<file path="src/rtl/spram_arbiter_if.sv">
// Requester and SPRAM-side bus of the SPRAM arbiter: loader, ROM and cart-RAM
// ports plus the SP256K control pins. The arbiter takes the slave side.
interface spram_arbiter_if;
  localparam int unsigned AW = 16;
  localparam int unsigned DW = 16;
  localparam int unsigned MW = 4;

  logic          load_done;
  logic          ld_req;
  logic          ld_we;
  logic [AW-1:0] ld_addr;
  logic [DW-1:0] ld_wdata;
  logic          ld_ack;
  logic          ld_err;

  logic          rom_req;
  logic [AW-1:0] rom_addr;
  logic          rom_ack;
  logic [DW-1:0] rom_rdata;
  logic          rom_valid;

  logic          ram_req;
  logic          ram_we;
  logic [AW-1:0] ram_addr;
  logic [DW-1:0] ram_wdata;
  logic [MW-1:0] ram_mask;
  logic          ram_ack;
  logic [DW-1:0] ram_rdata;
  logic          ram_valid;

  logic [AW-1:0] sp_ad;
  logic [DW-1:0] sp_di;
  logic [MW-1:0] sp_maskwe;
  logic          sp_we;
  logic          sp_cs;
  logic [DW-1:0] sp_do;

  modport slave (
    input  load_done, ld_req, ld_we, ld_addr, ld_wdata,
    input  rom_req, rom_addr,
    input  ram_req, ram_we, ram_addr, ram_wdata, ram_mask,
    input  sp_do,
    output ld_ack, ld_err,
    output rom_ack, rom_rdata, rom_valid,
    output ram_ack, ram_rdata, ram_valid,
    output sp_ad, sp_di, sp_maskwe, sp_we, sp_cs
  );

  modport master (
    output load_done, ld_req, ld_we, ld_addr, ld_wdata,
    output rom_req, rom_addr,
    output ram_req, ram_we, ram_addr, ram_wdata, ram_mask,
    output sp_do,
    input  ld_ack, ld_err,
    input  rom_ack, rom_rdata, rom_valid,
    input  ram_ack, ram_rdata, ram_valid,
    input  sp_ad, sp_di, sp_maskwe, sp_we, sp_cs
  );
endinterface

</file>
<file path="src/rtl/spram_arbiter.sv">
// Single-SPRAM arbiter: loader-only during boot, then ROM-over-RAM priority
// with a bounded-wait override so a pending RAM access is always served.
module spram_arbiter #(
  parameter int unsigned MAX_WAIT = 4
) (
  input  logic            clk_20M,
  input  logic            reset_n,
  spram_arbiter_if.slave  bus
);
  localparam int unsigned CW = 4;

  typedef enum logic {LOAD = 1'b0, RUN = 1'b1} state_t;

  typedef struct packed {
    logic v;
    logic is_ram;
  } tag_t;

  state_t        state;
  logic [CW-1:0] wait_cnt;
  tag_t          tag0;
  tag_t          tag1;

  logic ld_win_c;
  logic rom_win_c;
  logic ram_win_c;
  logic ram_force_c;

  // Grant decision from the request levels present at this edge
  always_comb begin
    ld_win_c    = 1'b0;
    rom_win_c   = 1'b0;
    ram_win_c   = 1'b0;
    ram_force_c = bus.ram_req && (wait_cnt == CW'(MAX_WAIT));
    if (state == LOAD) begin
      ld_win_c = bus.ld_req && !bus.load_done;
    end else begin
      rom_win_c = bus.rom_req && !ram_force_c;
      ram_win_c = bus.ram_req && !rom_win_c;
    end
  end

  always_ff @(posedge clk_20M) begin
    if (!reset_n) begin
      state         <= LOAD;
      wait_cnt      <= '0;
      tag0          <= '0;
      tag1          <= '0;
      bus.ld_ack    <= 1'b0;
      bus.ld_err    <= 1'b0;
      bus.rom_ack   <= 1'b0;
      bus.rom_valid <= 1'b0;
      bus.rom_rdata <= '0;
      bus.ram_ack   <= 1'b0;
      bus.ram_valid <= 1'b0;
      bus.ram_rdata <= '0;
      bus.sp_cs     <= 1'b0;
      bus.sp_we     <= 1'b0;
      bus.sp_maskwe <= '0;
      bus.sp_ad     <= '0;
      bus.sp_di     <= '0;
    end else begin
      // Boot ends on the first load_done; only reset returns to LOAD
      if (state == LOAD && bus.load_done) state <= RUN;
      if (state == RUN && bus.ld_req) bus.ld_err <= 1'b1;

      if (state != RUN || ram_win_c || !bus.ram_req) begin
        wait_cnt <= '0;
      end else if (wait_cnt != CW'(MAX_WAIT)) begin
        wait_cnt <= wait_cnt + CW'(1);
      end

      bus.ld_ack  <= ld_win_c;
      bus.rom_ack <= rom_win_c;
      bus.ram_ack <= ram_win_c;
      bus.sp_cs   <= ld_win_c | rom_win_c | ram_win_c;

      // Command register; address and write data hold when idle
      if (ld_win_c) begin
        bus.sp_we     <= bus.ld_we;
        bus.sp_ad     <= bus.ld_addr;
        bus.sp_di     <= bus.ld_wdata;
        bus.sp_maskwe <= 4'hF;
      end else if (rom_win_c) begin
        bus.sp_we     <= 1'b0;
        bus.sp_ad     <= bus.rom_addr;
        bus.sp_maskwe <= '0;
      end else if (ram_win_c) begin
        bus.sp_we     <= bus.ram_we;
        bus.sp_ad     <= bus.ram_addr;
        bus.sp_di     <= bus.ram_wdata;
        bus.sp_maskwe <= bus.ram_mask;
      end else begin
        bus.sp_we     <= 1'b0;
        bus.sp_maskwe <= '0;
      end

      // Tag pipe lines up with sp_do, which is valid the cycle after the command
      tag0.v      <= rom_win_c | (ram_win_c & ~bus.ram_we);
      tag0.is_ram <= ram_win_c;
      tag1        <= tag0;

      bus.rom_valid <= tag1.v & ~tag1.is_ram;
      bus.ram_valid <= tag1.v &  tag1.is_ram;
      if (tag1.v && !tag1.is_ram) bus.rom_rdata <= bus.sp_do;
      if (tag1.v &&  tag1.is_ram) bus.ram_rdata <= bus.sp_do;
    end
  end
endmodule
</file>
<file path="src/flat_wrapper.sv">
// flat-port wrapper written by rule: the top's interface ports become plain ports
module spram_arbiter_flat 
#(
  parameter int unsigned MAX_WAIT = 4
)
  (clk_20M, reset_n, bus_load_done, bus_ld_req, bus_ld_we, bus_ld_addr, bus_ld_wdata, bus_rom_req, bus_rom_addr, bus_ram_req, bus_ram_we, bus_ram_addr, bus_ram_wdata, bus_ram_mask, bus_sp_do, bus_ld_ack, bus_ld_err, bus_rom_ack, bus_rom_rdata, bus_rom_valid, bus_ram_ack, bus_ram_rdata, bus_ram_valid, bus_sp_ad, bus_sp_di, bus_sp_maskwe, bus_sp_we, bus_sp_cs);
  spram_arbiter_if bus_i ();
  input  logic clk_20M;
  input  logic reset_n;
  input wire logic [$bits(bus_i.load_done)-1:0] bus_load_done;
  input wire logic [$bits(bus_i.ld_req)-1:0] bus_ld_req;
  input wire logic [$bits(bus_i.ld_we)-1:0] bus_ld_we;
  input wire logic [$bits(bus_i.ld_addr)-1:0] bus_ld_addr;
  input wire logic [$bits(bus_i.ld_wdata)-1:0] bus_ld_wdata;
  input wire logic [$bits(bus_i.rom_req)-1:0] bus_rom_req;
  input wire logic [$bits(bus_i.rom_addr)-1:0] bus_rom_addr;
  input wire logic [$bits(bus_i.ram_req)-1:0] bus_ram_req;
  input wire logic [$bits(bus_i.ram_we)-1:0] bus_ram_we;
  input wire logic [$bits(bus_i.ram_addr)-1:0] bus_ram_addr;
  input wire logic [$bits(bus_i.ram_wdata)-1:0] bus_ram_wdata;
  input wire logic [$bits(bus_i.ram_mask)-1:0] bus_ram_mask;
  input wire logic [$bits(bus_i.sp_do)-1:0] bus_sp_do;
  output wire logic [$bits(bus_i.ld_ack)-1:0] bus_ld_ack;
  output wire logic [$bits(bus_i.ld_err)-1:0] bus_ld_err;
  output wire logic [$bits(bus_i.rom_ack)-1:0] bus_rom_ack;
  output wire logic [$bits(bus_i.rom_rdata)-1:0] bus_rom_rdata;
  output wire logic [$bits(bus_i.rom_valid)-1:0] bus_rom_valid;
  output wire logic [$bits(bus_i.ram_ack)-1:0] bus_ram_ack;
  output wire logic [$bits(bus_i.ram_rdata)-1:0] bus_ram_rdata;
  output wire logic [$bits(bus_i.ram_valid)-1:0] bus_ram_valid;
  output wire logic [$bits(bus_i.sp_ad)-1:0] bus_sp_ad;
  output wire logic [$bits(bus_i.sp_di)-1:0] bus_sp_di;
  output wire logic [$bits(bus_i.sp_maskwe)-1:0] bus_sp_maskwe;
  output wire logic [$bits(bus_i.sp_we)-1:0] bus_sp_we;
  output wire logic [$bits(bus_i.sp_cs)-1:0] bus_sp_cs;
  assign bus_i.load_done = bus_load_done;
  assign bus_i.ld_req = bus_ld_req;
  assign bus_i.ld_we = bus_ld_we;
  assign bus_i.ld_addr = bus_ld_addr;
  assign bus_i.ld_wdata = bus_ld_wdata;
  assign bus_i.rom_req = bus_rom_req;
  assign bus_i.rom_addr = bus_rom_addr;
  assign bus_i.ram_req = bus_ram_req;
  assign bus_i.ram_we = bus_ram_we;
  assign bus_i.ram_addr = bus_ram_addr;
  assign bus_i.ram_wdata = bus_ram_wdata;
  assign bus_i.ram_mask = bus_ram_mask;
  assign bus_i.sp_do = bus_sp_do;
  assign bus_ld_ack = bus_i.ld_ack;
  assign bus_ld_err = bus_i.ld_err;
  assign bus_rom_ack = bus_i.rom_ack;
  assign bus_rom_rdata = bus_i.rom_rdata;
  assign bus_rom_valid = bus_i.rom_valid;
  assign bus_ram_ack = bus_i.ram_ack;
  assign bus_ram_rdata = bus_i.ram_rdata;
  assign bus_ram_valid = bus_i.ram_valid;
  assign bus_sp_ad = bus_i.sp_ad;
  assign bus_sp_di = bus_i.sp_di;
  assign bus_sp_maskwe = bus_i.sp_maskwe;
  assign bus_sp_we = bus_i.sp_we;
  assign bus_sp_cs = bus_i.sp_cs;
  spram_arbiter #(.MAX_WAIT(MAX_WAIT)) u_core (.clk_20M(clk_20M), .reset_n(reset_n), .bus(bus_i));
endmodule
</file>
<file path="config.mk">
export PLATFORM = asap7
export DESIGN_NAME = spram_arbiter_flat
export DESIGN_NICKNAME = d
export VERILOG_FILES = /design/src/rtl/spram_arbiter_if.sv /design/src/rtl/spram_arbiter.sv /design/src/flat_wrapper.sv
export SDC_FILE = /design/constraint.sdc
export NUM_CORES = 1
export LEC_CHECK = 0
export BUFFER_PORTS_ARGS = -buffer_cell BUFx2_ASAP7_75t_R
export CAP_MARGIN = 20
export CORE_MARGIN = 1
export CORE_UTILIZATION = 55
export CORNER = WC
export CTS_CLUSTER_DIAMETER = 5
export CTS_CLUSTER_SIZE = 8
export DETAILED_ROUTE_END_ITERATION = 10
export PLACE_DENSITY = 0.95
export SYNTH_ARGS = -nofsm -noshare
export SYNTH_HDL_FRONTEND = slang
export SYNTH_SLANG_ARGS = --single-unit
export TNS_END_PERCENT = 100
</file>
<file path="constraint.sdc">
# times in ps, capacitances in fF
create_clock -name clk_20M -period 1057 [get_ports clk_20M]
set_clock_uncertainty 5 [all_clocks]
set_input_delay 105.7 -clock clk_20M [delete_from_list [all_inputs] [get_ports clk_20M]]
set_output_delay 105.7 -clock clk_20M [all_outputs]
set_load 1 [all_outputs]
</file>
==> impl_metrics.csv, run 1 <==
group,metric,value,unit
status,status,"finished, final reports clean",
finish,fin_cells,755,
yosys,netlist_area,73.3,sq um
job,drv_cap,0,
place,finalWeightedCongestion,0.556,
finish,nFillCells,622,
place,place_ws,381,ps
clocking,cts-root-buf,"BUFx4",
sta,period_share,63.0,%
clocking,insertion_delay,94,ps
place,place_area,79.2,sq um
yosys,synth_seq_area_share,33.4,%
floorplan,num_rows,42,
yosys,synth_commonest_cells,"84 x DFFHQNx1, 82 x INVx1, 81 x BUFx2",
grt,gr-usage-all-layers,10.4,%
grt,grt_max_degree,93,
clocking,tritoncts,"done",
routing,drt_iter0_markers,142,
clocking,htreeDepth,3,
worst_setup_path,worstPathMaxFanout,36,
yosys,synth_cell_types,32,
routing,wl_per_cell,2.12,um
yosys,avgSynthCellArea,0.125,sq um
worst_setup_path,cp.required,1139,ps
clocking,cts.path.max_buffers,2,
sta,relSlewSlack,12.5,%
place,dpl.hpwl,1220,um
finish,seq_area,24.5,sq um
clocking,cts_resized,0,
worst_setup_path,critical_path_class,"flip-flop to flip-flop",
routing,vias,5537,
yosys,synth_seq_cells,84,
sta,layout_setup_ws,391,ps
sta,max_freq,1.50,GHz
clocking,clk_pin_slew_worst_paths,39,ps
sta,rsz0062_at_grt,"false",
yosys,synth_fp_nets,695,
clocking,holdBufCountCts,0,
grt,grt_overflow,0,
clocking,numCtsBuffers,9,
grt,grt_pass1_wl,2430,um
worst_setup_path,critical-path-max-stage-delay,186,ps
grt,grt_pass1_vias,5185,
finish,layout-drive-gt1-share,52.9,%
place,port_buffers,183,
worst_setup_path,arrival,748,ps
place,place_inst,739,
yosys,synth_flop_cell,"DFFHQNx1",
floorplan,start_util,56.2,%
sta,setup_violations,0,
routing,drc,0,
finish,multi_input_area,34.8,sq um
finish,antenna_cells,0,
power_and_ir_drop,ir_worst_vdd,0.796,mV
clocking,cts_sinks,84,
yosys,yosys_warnings,1,
floorplan,core_area,130,sq um
yosys,yosys-top-cells-area,"DFFHQNx1 33%, OA211x2 10%, BUFx2 8.1%",
yosys,synthCells,587,
finish,fin_nets,774,
sta,hold_ws,36.6,ps
sta,hold_violations,0,
sta,fin_crit,666,ps
routing,antenna_left,0,
floorplan,die-area,183,sq um
routing,wirelength,1600,um
floorplan,die_h,13.5,um
power_and_ir_drop,finalPower,0.162,mW
power_and_ir_drop,p_leak,991,nW
worst_setup_path,slowest_stage,"DFFHQNx2",
routing,routed_via_density,7.33,
floorplan,io_pins,184,
yosys,yosys.cell_count.top_type,"DFFHQNx1",
yosys,synth.largest_area_cell,"DFFHQNx1",
finish,finalCoreUtilization,62.0,%
sta,setup_tns,0,ps
finish,area_growth,10.4,%
worst_setup_path,cp-start-kind,"flip-flop",
worst_setup_path,crit_path_cell_trace,"AND3x1, BUFx2, AOI21x1, OA211x2",
sta,tightest_slew,280,ps
yosys,async_reset_ff_share,0,%
finish,design_area,80.9,sq um
worst_setup_path,end_kind,"flip-flop",
power_and_ir_drop,powerDensity,2000,mW/mm^2
worst_hold_path,hp-class,"input pin to flip-flop",
sta,slew_viol_final,0,
floorplan,die_w,13.5,um
clocking,postCtsSetupBuffers,0,
yosys,synth_top_area_share,33.4,%
routing,dr.pass1.iters,3,
[layer usage]
metal | vias up | routed length, um | part of all wire [%] | track usage, %
M1 | 2150 | - | - | -
M2 | 2798 | 535 | 33 | 22.2
M3 | 485 | 749 | 47 | 20.2
M4 | 104 | 221 | 14 | 4.26
M5 | 0 | 97 | 6.1 | 4.16
M6 | 0 | 0 | 0 | 0
M7 | - | 0 | 0 | 0
[state kept, by name, indices dropped and copies added, names as in the netlist]
signal                cells
u_core.bus.ram_rdata     16
u_core.bus.rom_rdata     16
u_core.bus.sp_di         16
u_core.tag0               2
u_core.bus.ram_valid      1
u_core.bus.ld_ack         1
u_core.bus.ld_err         1
u_core.bus.sp_cs          1
u_core.wait_cnt           4
u_core.bus.rom_valid      1
u_core.bus.sp_we          1
u_core.bus.rom_ack        1
u_core.bus.sp_maskwe      4
u_core.bus.sp_ad         16
u_core.state              1
u_core.tag1               2
[power breakdown]
group,switching (mW),internal (mW)
Sequential,0.00186,0.0784
Combinational,0.0155,0.0202
Clock,0.0244,0.0205
[logic make-up after synthesis]
kind of cell	count (synthesis)	synth area share, %
buf+inv	204	19.1
compound gates	173	31.3
simple gates	124	15.8
flops	84	33.4
xor+xnor	2	0.438
[layout by cell type (no fill, tap or decap), drive strengths merged]
| cell | netlist | final |
|---|---|---|
| AOI21 | 2 | 2 |
| OA21 | 18 | 18 |
| AO21 | 37 | 37 |
| AO221 | 16 | 16 |
| AND2 | 25 | 25 |
| NAND2 | 3 | 3 |
| AO31 | 1 | 1 |
| OA211 | 64 | 64 |
| BUF | 117 | 198 |
| OR3 | 19 | 19 |
| AND4 | 18 | 18 |
| AO32 | 1 | 1 |
| AND3 | 38 | 38 |
| AO211 | 16 | 16 |
| OR4 | 17 | 17 |
| OA31 | 16 | 16 |
| OR2 | 2 | 2 |
| INV | 87 | 90 |
| OAI21 | 1 | 1 |
| XOR2 | 1 | 1 |
| XNOR2 | 1 | 1 |
| NOR2 | 2 | 2 |
| AO22 | 1 | 1 |
| DFFHQN | 84 | 84 |
[worst max-delay path, delay by kind of cell, from the launching register on]
kind	cells	cell delay, ps
buffers and inverters	1	127
AOI/OAI and AO/OA	2	163
DFF	1	186
and+or+nand+nor	1	171
[final cells by class]
| cell class | count | area share (%) |
|---|---|---|
| Sequential cell | 84 | 30.3 |
| Multi-Input combinational cell | 299 | 43.0 |
| Clock inverter | 3 | 0.270 |
| Inverter | 87 | 4.85 |
| Tap cell | 84 | 3.03 |
| Clock buffer | 13 | 1.82 |
| Timing Repair Buffer | 185 | 16.7 |
[final timing paths]
path,cells past startpoint,slack [ps],from,to
min,2,37,bus_ram_mask[2],u_core.bus.sp_maskwe[2]
max,4,391,u_core.state,u_core.bus.sp_di[4]
max reg2reg,4,391,u_core.state,u_core.bus.sp_di[4]
min reg2reg,2,83,u_core.tag0[1],u_core.tag1[1]
Note: power is estimated with default switching activity, not from simulation.
==> run 2, diff against run 1 <==
- CORE_UTILIZATION: 55 -> 53
- PLACE_DENSITY: 0.95 -> 0.93
- clock period: 1057 -> 660 ps (I/O delays scaled with it)
==> impl_metrics.csv, run 2 (synthesis results as in run 1) <==
group,metric,value,unit
sta,relSlewSlack,44.2,%
sta,tightest_slew,178,ps
worst_setup_path,crit_path_cell_trace,"INVx3, AND2x4, AOI21x1, OA211x2",
worst_setup_path,critical-path-max-stage-delay,145,ps
sta,max_freq,1.99,GHz
floorplan,io_pins,184,
place,finalWeightedCongestion,0.562,
floorplan,die_w,13.8,um
clocking,cts-root-buf,"BUFx4",
clocking,tritoncts,"done",
worst_setup_path,slowest_stage,"DFFHQNx2",
floorplan,core_area,136,sq um
power_and_ir_drop,finalPower,0.291,mW
routing,wl_m2,541,um
finish,layout-drive-gt1-share,53.7,%
status,status,"finished, final reports clean",
routing,m3_length,748,um
floorplan,start_util,53.9,%
routing,drt_iter0_markers,168,
power_and_ir_drop,clkPwrFrac,35.8,%
grt,grt_pass1_wl,2520,um
finish,final_cell_mix,"194 x BUFx2, 83 x DFFHQNx1, 82 x INVx1",
routing,routed_via_density,7.24,
power_and_ir_drop,p_seq_share,43.9,%
power_and_ir_drop,ir_worst_vdd,1.62,mV
power_and_ir_drop,combPwrFrac,20.3,%
sta,period_share,76.2,%
clocking,holdBufCountCts,6,
clocking,numCtsBuffers,9,
sta,slew_viol_final,0,
worst_setup_path,cp_num_buf_inv,1,
power_and_ir_drop,powerDensity,3500,mW/mm^2
job,drv_cap,0,
worst_setup_path,critical_path_class,"flip-flop to flip-flop",
finish,nFillCells,661,
finish,seq_area,24.5,sq um
worst_setup_path,cp-start-kind,"flip-flop",
floorplan,die-area,189,sq um
worst_setup_path,arrival,570,ps
routing,drc,0,
sta,fin_crit,503,ps
clocking,insertion_delay,95,ps
clocking,htreeDepth,3,
routing,vias,5563,
power_and_ir_drop,p_sw_share,25.2,%
clocking,cts.path.max_buffers,2,
sta,setup_tns,0,ps
power_and_ir_drop,p_leak,1030,nW
power_and_ir_drop,p_switching,0.0733,mW
clocking,postCtsSetupBuffers,0,
worst_setup_path,critPathTopFamily,"compound AO/OA/AOI/OAI gates",
routing,antenna_left,0,
sta,layout_setup_ws,157,ps
finish,fin_nets,785,
place,place_ws,147,ps
floorplan,num_rows,43,
routing,wl_per_cell,2.07,um
routing,wl_m4,203,um
grt,grt_pass1_vias,5372,
worst_setup_path,end_kind,"flip-flop",
finish,antenna_cells,0,
clocking,cts_resized,0,
finish,mostFrequentLayoutCell,"BUFx2",
place,dpl.hpwl,1230,um
grt,grt_max_degree,52,
grt,gr-usage-all-layers,10.0,%
grt,grt_overflow,0,
sta,hold_violations,0,
routing,dr.pass1.iters,4,
sta,setup_violations,0,
floorplan,die_h,13.8,um
routing,wirelength,1590,um
finish,multi_input_area,34.8,sq um
clocking,clk_pin_slew_worst_paths,45,ps
place,port_buffers,183,
power_and_ir_drop,cellInternalPower,0.217,mW
worst_hold_path,hp-class,"input pin to flip-flop",
worst_setup_path,cp.required,728,ps
finish,area_growth,13.5,%
worst_setup_path,worstPathMaxFanout,38,
sta,rsz0062_at_grt,"false",
clocking,cts_sinks,84,
[run 2: power by group through the flow]
stage,Sequential [mW],Combinational (mW),Clock [mW]
2_1_floorplan,0.132,0.0502,0
3_3_place_gp,0.133,0.0575,0
3_5_place_dp,0.133,0.0586,0
4_1_cts,0.128,0.0592,0.105
5_1_grt,0.128,0.0619,0.108
6_report,0.128,0.0591,0.104
[run 2: final cells by class]
cell class / instances / share of cell area [%]
Sequential cell: 84 / 29.5
Clock buffer: 12 / 2.68
Timing Repair Buffer: 196 / 17.2
Tap cell: 86 / 3.01
Clock inverter: 4 / 1.05
Inverter: 87 / 4.72
Multi-Input combinational cell: 299 / 41.9
[run 2: path summary, 6_finish.rpt]
path	to	cells past startpoint	startpoint	slack, ps
setup / recovery	u_core.bus.sp_di[15]	4	u_core.state	157
hold / removal	u_core.bus.rom_rdata[9]	2	bus_sp_do[9]	12
setup reg to reg	u_core.bus.sp_di[15]	4	u_core.state	157
hold reg to reg	u_core.tag1[0]	2	u_core.tag0[0]	83
[run 2: layer usage]
layer	track usage (%)	share of wire [%]
M7	0	0
M6	0	0
M5	3.98	5.9
M4	4.06	13
M3	19.8	47
M2	21.4	34
[run 2: per-stage QoR]
step,instance area (sq um),std cells,hold slack (ps),utilization [%]
CTS,83.2,768,9.69,61.1
detailed placement,79.6,746,85.5,58.5
finish,83.2,768,11.9,61.1
global placement,79.6,746,85.7,58.5
floorplan,73.3,587,73.7,-
global route,83.2,768,5.48,61.1
==> run 3, diff against run 2 <==
- clock period: 660 -> 530 ps (I/O delays scaled with it)
==> impl_metrics.csv, run 3 (synthesis results as in run 1) <==
group,metric,value,unit
status,status,"finished, final reports clean",
power_and_ir_drop,clkPwrFrac,34.4,%
floorplan,die_w,13.8,um
place,port_buffers,183,
worst_hold_path,min_to,"u_core.bus.sp_maskwe[1]",
job,drv_cap,0,
clocking,cts.path.max_buffers,2,
finish,nFillCells,658,
routing,drc,0,
grt,gr-usage-all-layers,10.2,%
place,finalWeightedCongestion,0.552,
finish,layout-drive-gt1-share,54.9,%
routing,antenna_left,0,
power_and_ir_drop,p_leak,1040,nW
clocking,insertion_delay,92,ps
worst_setup_path,worstReg2RegEnd,"u_core.bus.sp_di[9]",
routing,drt_iter0_markers,148,
finish,antenna_cells,0,
routing,wirelength,1630,um
worst_setup_path,cp-start-kind,"flip-flop",
sta,layout_setup_ws,68.5,ps
worst_setup_path,arrival,527,ps
worst_setup_path,cp.required,595,ps
worst_setup_path,critical_path_class,"flip-flop to flip-flop",
sta,tightest_slew,177,ps
worst_setup_path,worstPathMaxFanout,38,
finish,seq_area,24.5,sq um
worst_setup_path,r2r_start,"u_core.state",
finish,multi_input_area,34.8,sq um
floorplan,num_rows,43,
clocking,numCtsBuffers,9,
grt,grt_max_degree,39,
sta,setup_violations,0,
sta,setup_tns,0,ps
routing,vias,5650,
worst_setup_path,r2r_slack,69,ps
finish,fin_nets,804,
clocking,cts-root-buf,"BUFx4",
sta,max_freq,2.17,GHz
routing,wl_per_cell,2.07,um
routing,routed_via_density,7.18,
power_and_ir_drop,ir_worst_vdd,2.21,mV
floorplan,io_pins,184,
grt,grt_pass1_wl,2550,um
worst_hold_path,hold_start,"bus_ram_mask[1]",
worst_setup_path,end_kind,"flip-flop",
grt,grt_overflow,0,
clocking,clk_pin_slew_worst_paths,39,ps
worst_setup_path,r2r_cells,4,
finish,mostFrequentLayoutCell,"BUFx2",
sta,fin_crit,461,ps
sta,hold_ws,11.4,ps
power_and_ir_drop,cellInternalPower,0.270,mW
clocking,htreeDepth,3,
sta,slew_viol_final,0,
place,dpl.hpwl,1230,um
floorplan,die-area,189,sq um
power_and_ir_drop,combPwrFrac,21.2,%
sta,relSlewSlack,44.5,%
floorplan,core_area,136,sq um
floorplan,start_util,53.9,%
sta,rsz0062_at_grt,"false",
clocking,cts_sinks,84,
worst_hold_path,whs_path_depth,3,
grt,grt_pass1_vias,5403,
worst_hold_path,hp-class,"input pin to flip-flop",
power_and_ir_drop,p_seq_share,44.4,%
sta,hold_violations,0,
power_and_ir_drop,p_sw_share,24.2,%
floorplan,die_h,13.8,um
clocking,tritoncts,"done",
routing,dr.pass1.iters,4,
power_and_ir_drop,powerDensity,4260,mW/mm^2
sta,period_share,87.1,%
finish,area_growth,14.6,%
power_and_ir_drop,p_switching,0.0867,mW
place,place_ws,59.6,ps
finish,final_cell_mix,"215 x BUFx2, 83 x DFFHQNx1, 82 x INVx1",
==> run 3: cell count changes in the layout (fill, tap and decap cells not counted) <==
cell	previous run	this run
INVx5	2	0
CKINVDCx6p67	1	0
BUFx3	2	1
INVx3	3	6
CKINVDCx5p33	1	0
BUFx2	194	215
==> run 3: through the flow <==
stage                     power, mW  util (%)  cell area [sq um]  instances
after detailed placement      0.238      58.7               79.8        749
after global routing          0.367      61.7               84.0        787
after floorplan               0.227         -               73.3        587
final                         0.358      61.7               84.0        787
after global placement        0.237      58.7               79.8        749
after CTS                     0.358      61.1               83.1        775
==> run 3: how the worst max path moves through the flow <==
stage,cells after the start,end,slack (ps),startpoint
after floorplan,6,u_core.bus.sp_di[10],143,u_core.wait_cnt[1]
after global routing,4,u_core.bus.sp_di[9],54,u_core.state
after detailed placement,6,u_core.bus.sp_di[7],60,bus_load_done
after global placement,6,u_core.bus.sp_di[14],71,bus_load_done
final,4,u_core.bus.sp_di[9],69,u_core.state
after CTS,4,u_core.bus.sp_di[4],74,u_core.state
==> run 3: per-layer routing <==
metal | global-route usage [%] | wire length (um) | up-vias | part of all wire, %
M2 | 22.1 | 564 | 2867 | 35
M3 | 20.0 | 771 | 466 | 47
M7 | 0 | 0 | - | 0
M6 | 0 | 0 | 0 | 0
M4 | 3.89 | 196 | 107 | 12
M1 | - | - | 2210 | -
M5 | 3.98 | 94 | 0 | 5.8
==> run 3: worst max-delay path: stages (launching register included) <==
cell,delay [ps]
DFFHQNx2,123
INVx3,74
AND2x4,76
AOI21x1,85
OA211x2,71
==> run 3: area by class of cell <==
cell class	count	area share, %
timing repair buffer	215	18.7
inverter	87	4.67
clock buffer	13	2.74
tap	86	2.99
sequential	84	29.2
clock inverter	3	0.260
multi-input combinational	299	41.5
==> run 3: timing repair <==
item,4_1_cts,5_1_grt
setup buffers,0,0
resized for setup,0,0
endpoints found under the hold margin,10,12
hold buffers,10,12
==> run 3: power by group through the flow <==
stage                     registers (mW)  clock network, mW  logic, mW
after floorplan                    0.164                  0     0.0623
after global placement             0.165                  0     0.0717
after detailed placement           0.165                  0     0.0732
after CTS                          0.159              0.124     0.0745
after global routing               0.159              0.129     0.0792
final                              0.159              0.123     0.0757
